--- src/rtl/perf_monitor_pkg.sv ---
// perf_pkg: shared types and constants for the pipeline performance monitor.
//   state_t  : monitor FSM state (IDLE / RUN / HALTED)
//   SEL_*    : rd_sel_i encoding for the counter read port
package perf_pkg;

  typedef enum logic [1:0] {
    IDLE   = 2'd0,
    RUN    = 2'd1,
    HALTED = 2'd2
  } state_t;

  localparam logic [1:0] SEL_CYCLE  = 2'd0;
  localparam logic [1:0] SEL_STALL  = 2'd1;
  localparam logic [1:0] SEL_FLUSH  = 2'd2;
  localparam logic [1:0] SEL_RETIRE = 2'd3;

endpackage

--- src/rtl/perf_monitor_if.sv ---
// perf_monitor_if: bundle of the CPU event strobes, the counter read port and
// the optional flush-trace port of perf_monitor.
//   master modport : the CPU/host side (drives events, select, trace pop)
//   slave modport  : the monitor side (drives counts, status, trace head)
// Parameter CNT_W sets the width of rd_data_o.
// The trace signals exist only when PERF_TRACE_EN is defined.
// `state` is a debug copy of the monitor FSM state.
interface perf_monitor_if #(
  parameter int CNT_W = 32
);
  import perf_pkg::*;

  logic             start_i;
  logic             stall_i;
  logic             jump_i;
  logic             branch_i;
  logic             flush_i;
  logic [31:0]      pc_i;
  logic             retire_i;
  logic [1:0]       rd_sel_i;
  logic [CNT_W-1:0] rd_data_o;
  logic             running_o;
  logic             halt_o;
  state_t           state;
`ifdef PERF_TRACE_EN
  logic             trace_pop_i;
  logic             trace_valid_o;
  logic [31:0]      trace_pc_o;
  logic             trace_ovf_o;

  modport master (
    output start_i, stall_i, jump_i, branch_i, flush_i, pc_i, retire_i,
           rd_sel_i, trace_pop_i,
    input  rd_data_o, running_o, halt_o, state,
           trace_valid_o, trace_pc_o, trace_ovf_o
  );
  modport slave (
    input  start_i, stall_i, jump_i, branch_i, flush_i, pc_i, retire_i,
           rd_sel_i, trace_pop_i,
    output rd_data_o, running_o, halt_o, state,
           trace_valid_o, trace_pc_o, trace_ovf_o
  );
`else
  modport master (
    output start_i, stall_i, jump_i, branch_i, flush_i, pc_i, retire_i,
           rd_sel_i,
    input  rd_data_o, running_o, halt_o, state
  );
  modport slave (
    input  start_i, stall_i, jump_i, branch_i, flush_i, pc_i, retire_i,
           rd_sel_i,
    output rd_data_o, running_o, halt_o, state
  );
`endif
endinterface

--- src/rtl/perf_trace_fifo.sv ---
// perf_trace_fifo: synchronous first-word-fall-through FIFO with a sticky
// overflow flag, used to record the PC of each counted flush.
//   clk_i, rst_i : clock, synchronous active-high reset
//   push_i/data_i: write request and data
//   pop_i        : remove head (ignored when empty)
//   valid_o      : FIFO non-empty; data_o is the head entry
//   ovf_o        : sticky, set when a push is dropped because the FIFO is full
// DEPTH must be a power of two so the pointers wrap naturally.
module perf_trace_fifo #(
  parameter int W     = 32,
  parameter int DEPTH = 8
) (
  input  logic         clk_i,
  input  logic         rst_i,
  input  logic         push_i,
  input  logic [W-1:0] data_i,
  input  logic         pop_i,
  output logic         valid_o,
  output logic [W-1:0] data_o,
  output logic         ovf_o
);
  localparam int AW = (DEPTH > 1) ? $clog2(DEPTH) : 1;

  logic [W-1:0]  mem [DEPTH];
  logic [AW-1:0] wr_ptr;
  logic [AW-1:0] rd_ptr;
  logic [AW:0]   count;
  logic          full;
  logic          empty;
  logic          pop_eff;
  logic          push_eff;

  assign full    = (count == (AW+1)'(DEPTH));
  assign empty   = (count == '0);
  assign pop_eff = pop_i & ~empty;
  // A push into a full FIFO still lands when the head leaves on the same edge.
  assign push_eff = push_i & (~full | pop_eff);

  always_ff @(posedge clk_i) begin
    if (push_eff) begin
      mem[wr_ptr] <= data_i;
    end
  end

  always_ff @(posedge clk_i) begin
    if (rst_i) begin
      wr_ptr <= '0;
      rd_ptr <= '0;
      count  <= '0;
      ovf_o  <= 1'b0;
    end else begin
      if (push_eff) wr_ptr <= wr_ptr + AW'(1);
      if (pop_eff)  rd_ptr <= rd_ptr + AW'(1);
      count <= count + (AW+1)'(push_eff) - (AW+1)'(pop_eff);
      if (push_i & ~push_eff) ovf_o <= 1'b1;
    end
  end

  assign valid_o = ~empty;
  assign data_o  = mem[rd_ptr];

endmodule

--- src/rtl/perf_monitor.sv ---
// perf_monitor: cycle-accurate pipeline event monitor.
// Counts cycles, qualified stalls, flushes and retired instructions from the
// first edge with start_i high, for CYCLE_LIMIT cycles, then freezes and
// raises halt_o. Counters saturate at all-ones.
//   clk_i, rst_i : clock, synchronous active-high reset
//   bus (slave)  : event strobes, counter select/read, status, trace port
// Parameters: CNT_W (counter width), CYCLE_LIMIT (1 .. 2^CNT_W-1),
//             TRACE_DEPTH (power of two, trace FIFO entries).
// Build option: define PERF_TRACE_EN to add the flush-trace FIFO
// (perf_trace_fifo) and its trace_* signals; counter behaviour is unchanged.
module perf_monitor
  import perf_pkg::*;
#(
  parameter int CNT_W       = 32,
  parameter int CYCLE_LIMIT = 30,
  parameter int TRACE_DEPTH = 8
) (
  input logic           clk_i,
  input logic           rst_i,
  perf_monitor_if.slave bus
);
  localparam logic [CNT_W-1:0] CNT_MAX = '1;
  localparam logic [CNT_W-1:0] LIMIT   = CNT_W'(CYCLE_LIMIT);

  state_t           state;
  logic [CNT_W-1:0] cyc_cnt;
  logic [CNT_W-1:0] stall_cnt;
  logic [CNT_W-1:0] flush_cnt;
  logic [CNT_W-1:0] retire_cnt;
  logic [CNT_W-1:0] cyc_inc;
  logic             counting;
  logic             stall_evt;

  function automatic logic [CNT_W-1:0] sat_inc(input logic [CNT_W-1:0] v);
    return (v == CNT_MAX) ? v : v + CNT_W'(1);
  endfunction

  // The start edge itself is counted cycle 1, so IDLE with start_i counts.
  assign counting  = (state == RUN) || ((state == IDLE) && bus.start_i);
  // A stall that coincides with a jump/branch is a control redirect, not a
  // data hazard, and is not counted.
  assign stall_evt = bus.stall_i & ~bus.jump_i & ~bus.branch_i;
  assign cyc_inc   = sat_inc(cyc_cnt);

  always_ff @(posedge clk_i) begin
    if (rst_i) begin
      state         <= IDLE;
      bus.running_o <= 1'b0;
      bus.halt_o    <= 1'b0;
    end else begin
      case (state)
        IDLE, RUN: begin
          if (counting) begin
            if (cyc_inc == LIMIT) begin
              state         <= HALTED;
              bus.running_o <= 1'b0;
              bus.halt_o    <= 1'b1;
            end else begin
              state         <= RUN;
              bus.running_o <= 1'b1;
              bus.halt_o    <= 1'b0;
            end
          end
        end
        HALTED: begin
          state <= HALTED;
        end
        default: begin
          state         <= IDLE;
          bus.running_o <= 1'b0;
          bus.halt_o    <= 1'b0;
        end
      endcase
    end
  end

  always_ff @(posedge clk_i) begin
    if (rst_i) begin
      cyc_cnt    <= '0;
      stall_cnt  <= '0;
      flush_cnt  <= '0;
      retire_cnt <= '0;
    end else if (counting) begin
      cyc_cnt <= cyc_inc;
      if (stall_evt)    stall_cnt  <= sat_inc(stall_cnt);
      if (bus.flush_i)  flush_cnt  <= sat_inc(flush_cnt);
      if (bus.retire_i) retire_cnt <= sat_inc(retire_cnt);
    end
  end

  // Read port samples the pre-update registers, i.e. the value left by the
  // previous edge.
  always_ff @(posedge clk_i) begin
    if (rst_i) begin
      bus.rd_data_o <= '0;
    end else begin
      case (bus.rd_sel_i)
        SEL_CYCLE:  bus.rd_data_o <= cyc_cnt;
        SEL_STALL:  bus.rd_data_o <= stall_cnt;
        SEL_FLUSH:  bus.rd_data_o <= flush_cnt;
        default:    bus.rd_data_o <= retire_cnt;
      endcase
    end
  end

  assign bus.state = state;

`ifdef PERF_TRACE_EN
  perf_trace_fifo #(
    .W     (32),
    .DEPTH (TRACE_DEPTH)
  ) u_trace (
    .clk_i   (clk_i),
    .rst_i   (rst_i),
    .push_i  (counting & bus.flush_i),
    .data_i  (bus.pc_i),
    .pop_i   (bus.trace_pop_i),
    .valid_o (bus.trace_valid_o),
    .data_o  (bus.trace_pc_o),
    .ovf_o   (bus.trace_ovf_o)
  );
`else
  logic unused_pc;
  assign unused_pc = ^bus.pc_i;
`endif

endmodule

--- src/flat_wrapper.sv ---
// flat-port wrapper written by rule: the top's interface ports become plain ports
module perf_monitor_flat import perf_pkg::*;
#(
  parameter int CNT_W       = 32,
  parameter int CYCLE_LIMIT = 30,
  parameter int TRACE_DEPTH = 8
)
  (clk_i, rst_i, bus_start_i, bus_stall_i, bus_jump_i, bus_branch_i, bus_flush_i, bus_pc_i, bus_retire_i, bus_rd_sel_i, bus_rd_data_o, bus_running_o, bus_halt_o, bus_state);
  perf_monitor_if #(.CNT_W(CNT_W)) bus_i ();
  input logic clk_i;
  input logic rst_i;
  input wire logic [$bits(bus_i.start_i)-1:0] bus_start_i;
  input wire logic [$bits(bus_i.stall_i)-1:0] bus_stall_i;
  input wire logic [$bits(bus_i.jump_i)-1:0] bus_jump_i;
  input wire logic [$bits(bus_i.branch_i)-1:0] bus_branch_i;
  input wire logic [$bits(bus_i.flush_i)-1:0] bus_flush_i;
  input wire logic [$bits(bus_i.pc_i)-1:0] bus_pc_i;
  input wire logic [$bits(bus_i.retire_i)-1:0] bus_retire_i;
  input wire logic [$bits(bus_i.rd_sel_i)-1:0] bus_rd_sel_i;
  output wire logic [$bits(bus_i.rd_data_o)-1:0] bus_rd_data_o;
  output wire logic [$bits(bus_i.running_o)-1:0] bus_running_o;
  output wire logic [$bits(bus_i.halt_o)-1:0] bus_halt_o;
  output wire logic [$bits(bus_i.state)-1:0] bus_state;
  assign bus_i.start_i = bus_start_i;
  assign bus_i.stall_i = bus_stall_i;
  assign bus_i.jump_i = bus_jump_i;
  assign bus_i.branch_i = bus_branch_i;
  assign bus_i.flush_i = bus_flush_i;
  assign bus_i.pc_i = bus_pc_i;
  assign bus_i.retire_i = bus_retire_i;
  assign bus_i.rd_sel_i = bus_rd_sel_i;
  assign bus_rd_data_o = bus_i.rd_data_o;
  assign bus_running_o = bus_i.running_o;
  assign bus_halt_o = bus_i.halt_o;
  assign bus_state = bus_i.state;
  perf_monitor #(.CNT_W(CNT_W), .CYCLE_LIMIT(CYCLE_LIMIT), .TRACE_DEPTH(TRACE_DEPTH)) u_core (.clk_i(clk_i), .rst_i(rst_i), .bus(bus_i));
endmodule
--- config.mk ---
export PLATFORM = ihp-sg13g2
export DESIGN_NAME = perf_monitor_flat
export DESIGN_NICKNAME = d
export VERILOG_FILES = /design/src/rtl/perf_monitor_pkg.sv /design/src/rtl/perf_monitor_if.sv /design/src/rtl/perf_trace_fifo.sv /design/src/rtl/perf_monitor.sv /design/src/flat_wrapper.sv
export SDC_FILE = /design/constraint.sdc
export NUM_CORES = 1
export LEC_CHECK = 0
export ABC_AREA = 0
export BUFFER_PORTS_ARGS = -buffer_cell sg13g2_buf_2
export CORE_UTILIZATION = 45
export DETAILED_ROUTE_END_ITERATION = 7
export PLACE_DENSITY = 0.61
export SLEW_MARGIN = 20
export SYNTH_ARGS = -nofsm -noshare
export SYNTH_HDL_FRONTEND = slang
export SYNTH_SLANG_ARGS = --single-unit
--- constraint.sdc ---
create_clock -name clk_i -period 4.4 [get_ports clk_i]
set_input_delay 0.66 -clock clk_i [delete_from_list [all_inputs] [get_ports clk_i]]
set_output_delay 0.66 -clock clk_i [all_outputs]
set_load 0.05 [all_outputs]
--- ihp-sg13g2_excerpts/config.mk ---
# From ihp-sg13g2/config.mk (excerpt)
# A value set with ?= is a default, which the design's own settings replace.
export DONT_USE_CELLS += \
sg13g2_lgcp_1 \
sg13g2_sighold \
sg13g2_slgcp_1 \
sg13g2_dfrbp_2
export IO_PLACER_V ?= Metal2
export IO_PLACER_H ?= Metal3
export MIN_ROUTING_LAYER    ?= Metal2
export MAX_ROUTING_LAYER    ?= Metal5
--- ihp-sg13g2_excerpts/tech.lef ---
# From ihp-sg13g2/lef/sg13g2_tech.lef (excerpt)
LAYER Metal2
  TYPE ROUTING ;
  DIRECTION VERTICAL ;
  PITCH 0.48 ;
  WIDTH 0.20 ;
END Metal2
LAYER Metal3
  TYPE ROUTING ;
  DIRECTION HORIZONTAL ;
  PITCH 0.42 ;
  WIDTH 0.20 ;
END Metal3
LAYER Metal4
  TYPE ROUTING ;
  DIRECTION VERTICAL ;
  PITCH 0.48 ;
  WIDTH 0.20 ;
END Metal4
LAYER Metal5
  TYPE ROUTING ;
  DIRECTION HORIZONTAL ;
  PITCH 0.42 ;
  WIDTH 0.20 ;
END Metal5
# From ihp-sg13g2/lef/sg13g2_stdcell.lef (excerpt)
SITE CoreSite
  CLASS CORE ;
  SIZE 0.48 BY 3.78 ;
END CoreSite
--- ihp-sg13g2_excerpts/setRC.tcl ---
# From ihp-sg13g2/setRC.tcl (excerpt)
# Resistance in kohm and capacitance in pF, per um of wire. Final timing uses extracted values instead.
set_layer_rc -layer Metal2 -resistance 2.53519E-03 -capacitance 1.69121E-04
set_layer_rc -layer Metal3 -resistance 1.54329E-03 -capacitance 1.82832E-04
set_layer_rc -layer Metal4 -resistance 6.31424E-04 -capacitance 1.66454E-04
set_layer_rc -layer Metal5 -resistance 6.84051E-04 -capacitance 8.57431E-05
set_wire_rc -signal -resistance 2.07259E-03 -capacitance 1.73072E-04
set_wire_rc -clock -resistance 2.48603E-03 -capacitance 1.44812E-04
--- ihp-sg13g2_excerpts/cells.lib ---
/* An excerpt, not the whole library; the values are those that the flow read. Cells: for some kinds
   of gate, the type with the most instances after synthesis. Some cells of the worst setup path
   after synthesis are included. Delay tables are given for some arcs of that path, cut to the rows
   and columns near its slews and loads. Where several tables fit an arc's edges, the slowest sets
   its delay; tables that set no delay on this path are left out. The other tables are samples, cut
   to their first index points. Other cells, attributes and tables are omitted. */
/* ihp-sg13g2/lib/sg13g2_stdcell_typ_1p20V_25C.lib */
library (sg13g2_stdcell_typ_1p20V_25C) {
  delay_model : table_lookup;
  capacitive_load_unit (1,pf);
  leakage_power_unit : "1pW";
  time_unit : "1ns";
  voltage_unit : "1V";
  nom_temperature : 25;
  nom_voltage : 1.2;
  operating_conditions (sg13g2_stdcell_typ_1p20V_25C) {
    process : 1;
    temperature : 25;
    voltage : 1.2;
  }
  lu_table_template (TIMING_DELAY_7x7ds1) {
    variable_1 : input_net_transition;
    variable_2 : total_output_net_capacitance;
  }
  power_lut_template (passive_POWER_7x1ds1) {
    variable_1 : input_transition_time;
  }
  cell (sg13g2_a221oi_1) {
    area : 14.5152;
    pin (Y) {
      direction : "output";
      function : "!((A1*A2)+(B1*B2)+C1)";
      timing () {
        related_pin : "A2";
        timing_sense : negative_unate;
        timing_type : combinational;
        when : "(A1 * B1 * !B2 * !C1)";
        cell_rise (TIMING_DELAY_7x7ds1) {
          index_1 ("0.0186, 0.0966");
          index_2 ("0.001, 0.0234");
          values ( \
            "0.118621, 0.318279", \
            "0.148888, 0.349803" \
          );
        }
      }
    }
    pin (A1) {
      direction : "input";
      capacitance : 0.00296655;
      rise_capacitance : 0.00294125;
      fall_capacitance : 0.00299185;
    }
    pin (A2) {
      direction : "input";
      capacitance : 0.00300247;
      rise_capacitance : 0.00305076;
      fall_capacitance : 0.00295419;
    }
    pin (B1) {
      direction : "input";
      capacitance : 0.00292453;
      rise_capacitance : 0.00291621;
      fall_capacitance : 0.00293285;
    }
    pin (B2) {
      direction : "input";
      capacitance : 0.00302059;
      rise_capacitance : 0.00308525;
      fall_capacitance : 0.00295594;
    }
    pin (C1) {
      direction : "input";
      capacitance : 0.0028559;
      rise_capacitance : 0.00293337;
      fall_capacitance : 0.00277843;
    }
  }
  cell (sg13g2_and2_1) {
    area : 9.072;
    cell_leakage_power : 137.61;
    pin (X) {
      direction : "output";
      function : "(A*B)";
    }
    pin (A) {
      direction : "input";
      capacitance : 0.00254256;
      rise_capacitance : 0.00254437;
      fall_capacitance : 0.00254074;
    }
    pin (B) {
      direction : "input";
      capacitance : 0.00253612;
      rise_capacitance : 0.0025895;
      fall_capacitance : 0.00248274;
    }
  }
  cell (sg13g2_buf_1) {
    area : 7.2576;
    cell_leakage_power : 110.317;
    pin (X) {
      direction : "output";
      function : "A";
      timing () {
        related_pin : "A";
        timing_sense : positive_unate;
        timing_type : combinational;
        cell_rise (TIMING_DELAY_7x7ds1) {
          index_1 ("0.0186, 0.0966");
          index_2 ("0.001, 0.0234, 0.039");
          values ( \
            "0.0497009, 0.115315, 0.158891", \
            "0.0829743, 0.149228, 0.192875" \
          );
        }
      }
    }
    pin (A) {
      direction : "input";
      capacitance : 0.00226339;
      rise_capacitance : 0.00229273;
      fall_capacitance : 0.00223405;
    }
  }
  cell (sg13g2_buf_4) {
    area : 14.5152;
    pin (X) {
      direction : "output";
      function : "A";
      timing () {
        related_pin : "A";
        timing_sense : positive_unate;
        timing_type : combinational;
        cell_rise (TIMING_DELAY_7x7ds1) {
          index_1 ("0.0186, 0.0966, 0.174");
          index_2 ("0.001, 0.0936");
          values ( \
            "0.0708627, 0.146472", \
            "0.112562, 0.189354", \
            "0.142069, 0.221334" \
          );
        }
      }
    }
    pin (A) {
      direction : "input";
      capacitance : 0.00370215;
      rise_capacitance : 0.0038592;
      fall_capacitance : 0.00354511;
    }
  }
  cell (sg13g2_dfrbpq_1) {
    area : 48.9888;
    cell_leakage_power : 510.516;
    pin (Q) {
      direction : "output";
      function : "IQ";
    }
    pin (CLK) {
      direction : "input";
      capacitance : 0.00276968;
      rise_capacitance : 0.00296935;
      fall_capacitance : 0.00253673;
      internal_power () {
        rise_power (passive_POWER_7x1ds1) {
          index_1 ("0.0186, 0.0966, 0.174");
          values ( \
            "0.0110468, 0.0106605, 0.0106869" \
          );
        }
      }
    }
    pin (D) {
      direction : "input";
      capacitance : 0.00141962;
      rise_capacitance : 0.00140953;
      fall_capacitance : 0.00142972;
    }
    pin (RESET_B) {
      direction : "input";
      capacitance : 0.00508666;
      rise_capacitance : 0.00509659;
      fall_capacitance : 0.00507838;
    }
    ff (IQ,IQN) {
      clear : "RESET_B'";
      clocked_on : "CLK";
      next_state : "D";
    }
  }
  cell (sg13g2_nand3_1) {
    area : 9.072;
    cell_leakage_power : 87.1848;
    pin (Y) {
      direction : "output";
      function : "!(A*B*C)";
      timing () {
        related_pin : "C";
        timing_sense : negative_unate;
        timing_type : combinational;
        cell_fall (TIMING_DELAY_7x7ds1) {
          index_1 ("0.0186, 0.0966, 0.174");
          index_2 ("0.001, 0.0234");
          values ( \
            "0.0571511, 0.192513", \
            "0.0828929, 0.223763", \
            "0.099889, 0.250183" \
          );
        }
      }
    }
    pin (A) {
      direction : "input";
      capacitance : 0.00287977;
      rise_capacitance : 0.00291574;
      fall_capacitance : 0.0028438;
    }
    pin (B) {
      direction : "input";
      capacitance : 0.00300949;
      rise_capacitance : 0.00311491;
      fall_capacitance : 0.00290407;
    }
    pin (C) {
      direction : "input";
      capacitance : 0.00297917;
      rise_capacitance : 0.00310025;
      fall_capacitance : 0.00285809;
    }
  }
  cell (sg13g2_nor2_1) {
    area : 7.2576;
    cell_leakage_power : 82.9235;
    pin (Y) {
      direction : "output";
      function : "!(A+B)";
    }
    pin (A) {
      direction : "input";
      capacitance : 0.00304068;
      rise_capacitance : 0.00301218;
      fall_capacitance : 0.00306918;
    }
    pin (B) {
      direction : "input";
      capacitance : 0.00291906;
      rise_capacitance : 0.00299277;
      fall_capacitance : 0.00284534;
    }
  }
  cell (sg13g2_nor2b_1) {
    area : 9.072;
    pin (Y) {
      direction : "output";
      function : "!(A+!B_N)";
      timing () {
        related_pin : "B_N";
        timing_sense : positive_unate;
        timing_type : combinational;
        cell_rise (TIMING_DELAY_7x7ds1) {
          index_1 ("0.174, 0.3294, 0.6408");
          index_2 ("0.001, 0.0234");
          values ( \
            "0.126989, 0.258726", \
            "0.15766, 0.290193", \
            "0.199678, 0.335331" \
          );
        }
      }
    }
    pin (A) {
      direction : "input";
      capacitance : 0.00292348;
      rise_capacitance : 0.00299738;
      fall_capacitance : 0.00284958;
    }
    pin (B_N) {
      direction : "input";
      capacitance : 0.00226593;
      rise_capacitance : 0.00229613;
      fall_capacitance : 0.00223574;
    }
  }
  cell (sg13g2_or2_1) {
    area : 9.072;
    pin (X) {
      direction : "output";
      function : "(A+B)";
      timing () {
        related_pin : "B";
        timing_sense : positive_unate;
        timing_type : combinational;
        cell_rise (TIMING_DELAY_7x7ds1) {
          index_1 ("0.0186, 0.0966");
          index_2 ("0.001, 0.0234, 0.039");
          values ( \
            "0.0521907, 0.117816, 0.161141", \
            "0.0863646, 0.152687, 0.196159" \
          );
        }
      }
    }
    pin (A) {
      direction : "input";
      capacitance : 0.00246875;
      rise_capacitance : 0.0024593;
      fall_capacitance : 0.00247819;
    }
    pin (B) {
      direction : "input";
      capacitance : 0.00229712;
      rise_capacitance : 0.00234896;
      fall_capacitance : 0.00224527;
    }
  }
}
Word level (Yosys, flattened, before mapping)
Index checks and enable logic that the tools add are counted.
Operators by class
  $add $sub $neg: 4
  equal/unequal tests: 10
  mux-type cells: 11
  bitwise operators: 8
  reductions and logical operators: 9
Operators by type and width (number)
  32-bit by 1-bit adder with 32-bit output, second input constant: 4
  32-bit equality test, second input constant: 4
  32-bit one-hot mux with 3 select lines: 1
  32-bit by 5-bit equality test with 1-bit output, second input constant: 1
  32-bit 2-to-1 mux: 1
  3-bit AND reduction: 3
  1-bit inverter: 6
  2-bit by 1-bit equality test with 1-bit output, second input constant: 2
  2-bit equality test, second input constant: 2
  2-bit zero test: 2
  1-bit 2-to-1 mux: 4
  2-bit 2-to-1 mux: 2
  1-bit one-hot mux with 2 select lines: 2
  2-bit one-hot mux with 2 select lines: 1
  1-bit AND: 2
  2-bit by 1-bit inequality test with 1-bit output, second input constant: 1
  2-bit AND reduction: 1
  2-bit OR reduction: 1
  1-bit logical AND: 1
  1-bit logical OR: 1
Storage, ports and cells
  register bits: 164
  input port bits: 42
  output and inout bits: 36
  word-level logic and storage cells: 50

Longest topological paths before layout
  depth in word-level cells: 6
  mapped depth: 10
  mapped depth without buffers: 6

Least setup slack after synthesis
No wires, ideal clock.
  path kind: in2reg
  from: input bus_start_i
  to: register u_core.cyc_cnt[27]
  arrival: 1.670 ns
  slack: 2.592 ns
  stages on the path: 8
  buffers on the path: 2
  cells stage by stage: or2_1 > buf_1 > nand2_1 > nor4_2 > nor2b_1 > buf_4 > nand3_1 > a221oi_1
Between the ends
  word-level cells in the longest chain between the ends: 2
RTL lines
  start, declared: line flat_wrapper.sv:12  | input wire logic [$bits(bus_i.start_i)-1:0] bus_start_i;
  1-bit logical AND: line perf_monitor.sv:39  | assign counting = (state == RUN) || ((state == IDLE) && bus.start_i);
  1-bit logical OR: line perf_monitor.sv:39
  end signal, assigned: line perf_monitor.sv:84  | cyc_cnt <= cyc_inc;
  end, declared: line perf_monitor.sv:26  | logic [CNT_W-1:0] cyc_cnt;
Every way passes these cells.
A chain may end at the register's enable or synchronous reset.

Final worst setup path
  from: input bus_start_i
  to: register u_core.stall_cnt[30]
Between the ends
  word-level cells in the longest chain between the ends: 3
RTL lines
  1-bit logical AND: line perf_monitor.sv:39
  1-bit logical OR: line perf_monitor.sv:39
  3-bit AND reduction (no source line)
  end signal, assigned: line perf_monitor.sv:85  | if (stall_evt) stall_cnt <= sat_inc(stall_cnt);
  end, declared: line perf_monitor.sv:27  | logic [CNT_W-1:0] stall_cnt;
Every way passes these cells.

Use of the excerpt's cells after synthesis
Instances and area
  dfrbpq_1: number 164, area of all instances 8034.2 um2
  nor2_1: number 125, area of all instances 907.2 um2
  buf_1: number 63, area of all instances 457.2 um2
  and2_1: number 54, area of all instances 489.9 um2
  nand3_1: number 50, area of all instances 453.6 um2
  nor2b_1: number 14, area of all instances 127.0 um2
  a221oi_1: number 8, area of all instances 116.1 um2
  or2_1: number 6, area of all instances 54.4 um2
  buf_4: number 5, area of all instances 72.6 um2
  other types (23): number 429, area of all instances 5548.4 um2
  all cells: number 918, area of all instances 16260.7 um2

Worst setup path after synthesis, arc by arc
No wires, ideal clock.
Launch
  path kind: in2reg
  input arrival: 0.6600 ns
Arcs
  or2_1: arc B to X, edges rise to rise, slew at the input 0.0000 ns, output load 0.0023 pF, arc delay 0.0478 ns
  buf_1: arc A to X, edges rise to rise, slew at the input 0.0290 ns, output load 0.0114 pF, arc delay 0.0845 ns
  nand2_1: arc B to Y, edges rise to fall, slew at the input 0.0561 ns, output load 0.0173 pF, arc delay 0.1190 ns
  nor4_2: arc A to Y, edges fall to rise, slew at the input 0.1127 ns, output load 0.0224 pF, arc delay 0.2690 ns
  nor2b_1: arc B_N to Y, edges rise to rise, slew at the input 0.2468 ns, output load 0.0039 pF, arc delay 0.1582 ns
  buf_4: arc A to X, edges rise to rise, slew at the input 0.0699 ns, output load 0.0229 pF, arc delay 0.1164 ns
  nand3_1: arc C to Y, edges rise to fall, slew at the input 0.0418 ns, output load 0.0030 pF, arc delay 0.0768 ns
  a221oi_1: arc A2 to Y, edges fall to rise, slew at the input 0.0598 ns, output load 0.0014 pF, arc delay 0.1383 ns
At the end point
  arrival: 1.6699 ns
  data required time: 4.2620 ns
  slack: 2.5920 ns

==> reports/results.ini <==
[grt]
grt_pass1_wl_um=44280
first_global_vias=6866
grt.overflow.total=0
grtUsageTotal_pct=7.464
grt_antenna_before_repair=0
grt_max_degree=17

[sta]
hold_viol=0
hold_ws_ns=0.2958
fin_tns_setup_ns=0
worst_pin_slew_ns=0.5569
finalSetupViolCount=0
skew_ns=0.007917
rsz0062_at_grt=false
max_freq_ghz=0.5072
fin_crit_sh_pct=44.81
slew_headroom_pct=77.79
period_minus_slack_ns=1.972
setup_ws_ns=2.428
drv_fanout=1
slew_violations=0

[synth]
syn_inst=918
ys_ff_latch=164
mappedNetlistArea_mm2=0.01626
synth_ff_type=dfrbpq_1
yosys_warnings=1
ys_seq_area_share_pct=49.41
ys_types=32
avgSynthCellArea_um2=17.71

[finish]
nNetsFinal=1181
fill_cells=1936
diodes=0
final_layout_size_suffix_gt1_share_pct=8.677
area_growth_pct=16.64
most-common-layout-cells=164 x dfrbpq_1, 164 x tiehi, 125 x nor2_1, 59 x nor3_1, 54 x and2_1
final_area_mm2=0.01897

[worst_setup_path]
crit_chain=buf_2 > or2_1 > and4_1 > nand4_1 > buf_1 > nor2_1 > and4_1 > nor3_1
crit_buf_inv=2
crit_path_end_kind=flip-flop
path_common_cell=and4_1
critPathRequiredTime_ns=4.65
critPathLaunchType=input pin
crit_family=simple AND/OR/NAND/NOR gates
cpMaxStageDelayCell=nand4_1
worstPathArrival_ns=2.22
cp_max_fo=7
cpPeakStageDelay_ns=0.49
critical_path_class=input pin to flip-flop

[clocking]
cts_tree=done
cts.sinks=164
htree_levels=5
cts_resized=0
clk_pin_slew_ns=0.03
postCtsHoldBufs=0
clock_latency_ns=0.37
root_buffer=buf_8
clockBufferDepth=3
numCtsBuffers=49
post-cts-setup-buffers=0

[detailed_routing]
vias_per_cell=5.800
antenna_left=0
wl_um=27990
first_iter_violations=301
vias=6618
drt_first_pass_iters=4
wl_per_cell_um=24.53
drc=0

[die]
start_util_pct=46.30
pin_count=78
taps=0
core_area_mm2=0.03512
die_x_um=225.1
rows=49
die_y_um=225.1
die-area_mm2=0.05067

[placement]
dp_hpwl_um=21520
placed_area_mm2=0.01744
port-buffer-count=45
dp_slack_ns=2.026
place.gp.congestion=0.4666

[run_status]
outcome=finished, violations left
violations=max-fanout violations

[power]
p_leak_uw=1.093
p_per_area_mw_per_mm2=195.7
ir_drop_mv=6.980

[flow_run]
maxCapViolCount=0

[worst_hold_path]
hold_class=flip-flop to flip-flop

kinds of logic (layout without fill, tap and decap cells):
kind of cell / count (synthesis) / count (layout) / synth area share [%]
compound gates: 57 / 57 / 3.582
buf+inv: 118 / 178 / 5.713
xor+xnor: 78 / 78 / 6.963
flops: 164 / 164 / 49.41
mux: 41 / 41 / 8.503
simple gates: 459 / 459 / 25.79
other cells: 1 / 164 / 0.04463
area by class of cell:
type	count	area, µm²	area share [%]
Clock inverter	4	21.77	0.1148
Clock buffer	49	1504	7.931
Multi-Input combinational cell	635	7290	38.44
Sequential cell	164	8034	42.36
Timing Repair Buffer	90	734.8	3.874
Tie cell	164	1190	6.276
Inverter	35	190.5	1.004
report_power, final:
group | switching, µW | internal, µW
combinational | 58.7 | 45.4
sequential | 5.50 | 2030
clock | 492 | 1080
total | 556 | 3160
synthesized netlist by cell type, types with 12 or more instances:
library cell    n  area, µm²
and4_1         14      203.2
xor2_1         36      522.5
inv_1          35      190.5
nand3_1        50      453.6
nor2b_1        14      127.0
and2_1         54      489.9
o21ai_1        12      108.9
buf_1          63      457.2
nand4_1        38      413.7
and3_1         18      228.6
dfrbpq_1      164       8034
nor2_1        125      907.2
nor4_1         21      228.6
xnor2_1        42      609.6
nand2_1        46      333.8
a21oi_1        31      281.2
mux4_1         32       1219
nor3_1         59      535.2
per-stage QoR:
stage	utilization (%)	std cells	power, µW
2_1_floorplan	-	1081	2136
3_3_place_gp	49.66	1088	2155
3_5_place_dp	49.66	1088	2155
4_1_cts	54.01	1141	3732
5_1_grt	54.01	1141	3808
6_report	54.01	1141	3712
sequential cells by signal, summed over array words and instances, names as in the netlist:
name,cells
u_core.bus.rd_data_o,32
u_core.cyc_cnt,32
u_core.flush_cnt,32
u_core.retire_cnt,32
u_core.stall_cnt,32
u_core.bus.state,2
u_core.bus.halt_o,1
u_core.bus.running_o,1
metal layers:
| metal | global-route usage, % | vias up | wire, µm |
|---|---|---|---|
| Metal5 | 0 | - | 0 |
| Metal1 | - | 3613 | - |
| Metal4 | 0.1295 | 0 | 492 |
| Metal3 | 12.76 | 83 | 13150 |
| Metal2 | 17.43 | 2922 | 14350 |
worst paths after layout:
path	startpoint	to	slack, ns	depth (start not counted)
min reg2reg	u_core.bus.running_o	u_core.bus.running_o	0.30	2
max reg2reg	u_core.cyc_cnt[0]	u_core.cyc_cnt[27]	2.45	6
min	u_core.bus.running_o	u_core.bus.running_o	0.30	2
max	bus_start_i	u_core.stall_cnt[30]	2.43	8
worst register-to-register path, stage delays in order, from the launching register on:
cell and delay [ns]:
dfrbpq_1 0.24, nand3_1 0.33, or3_1 0.27, nor4_2 0.32, nor2b_1 0.35, nand3_1 0.14
a221oi_1 0.16
(Power assumes the default switching activity.)
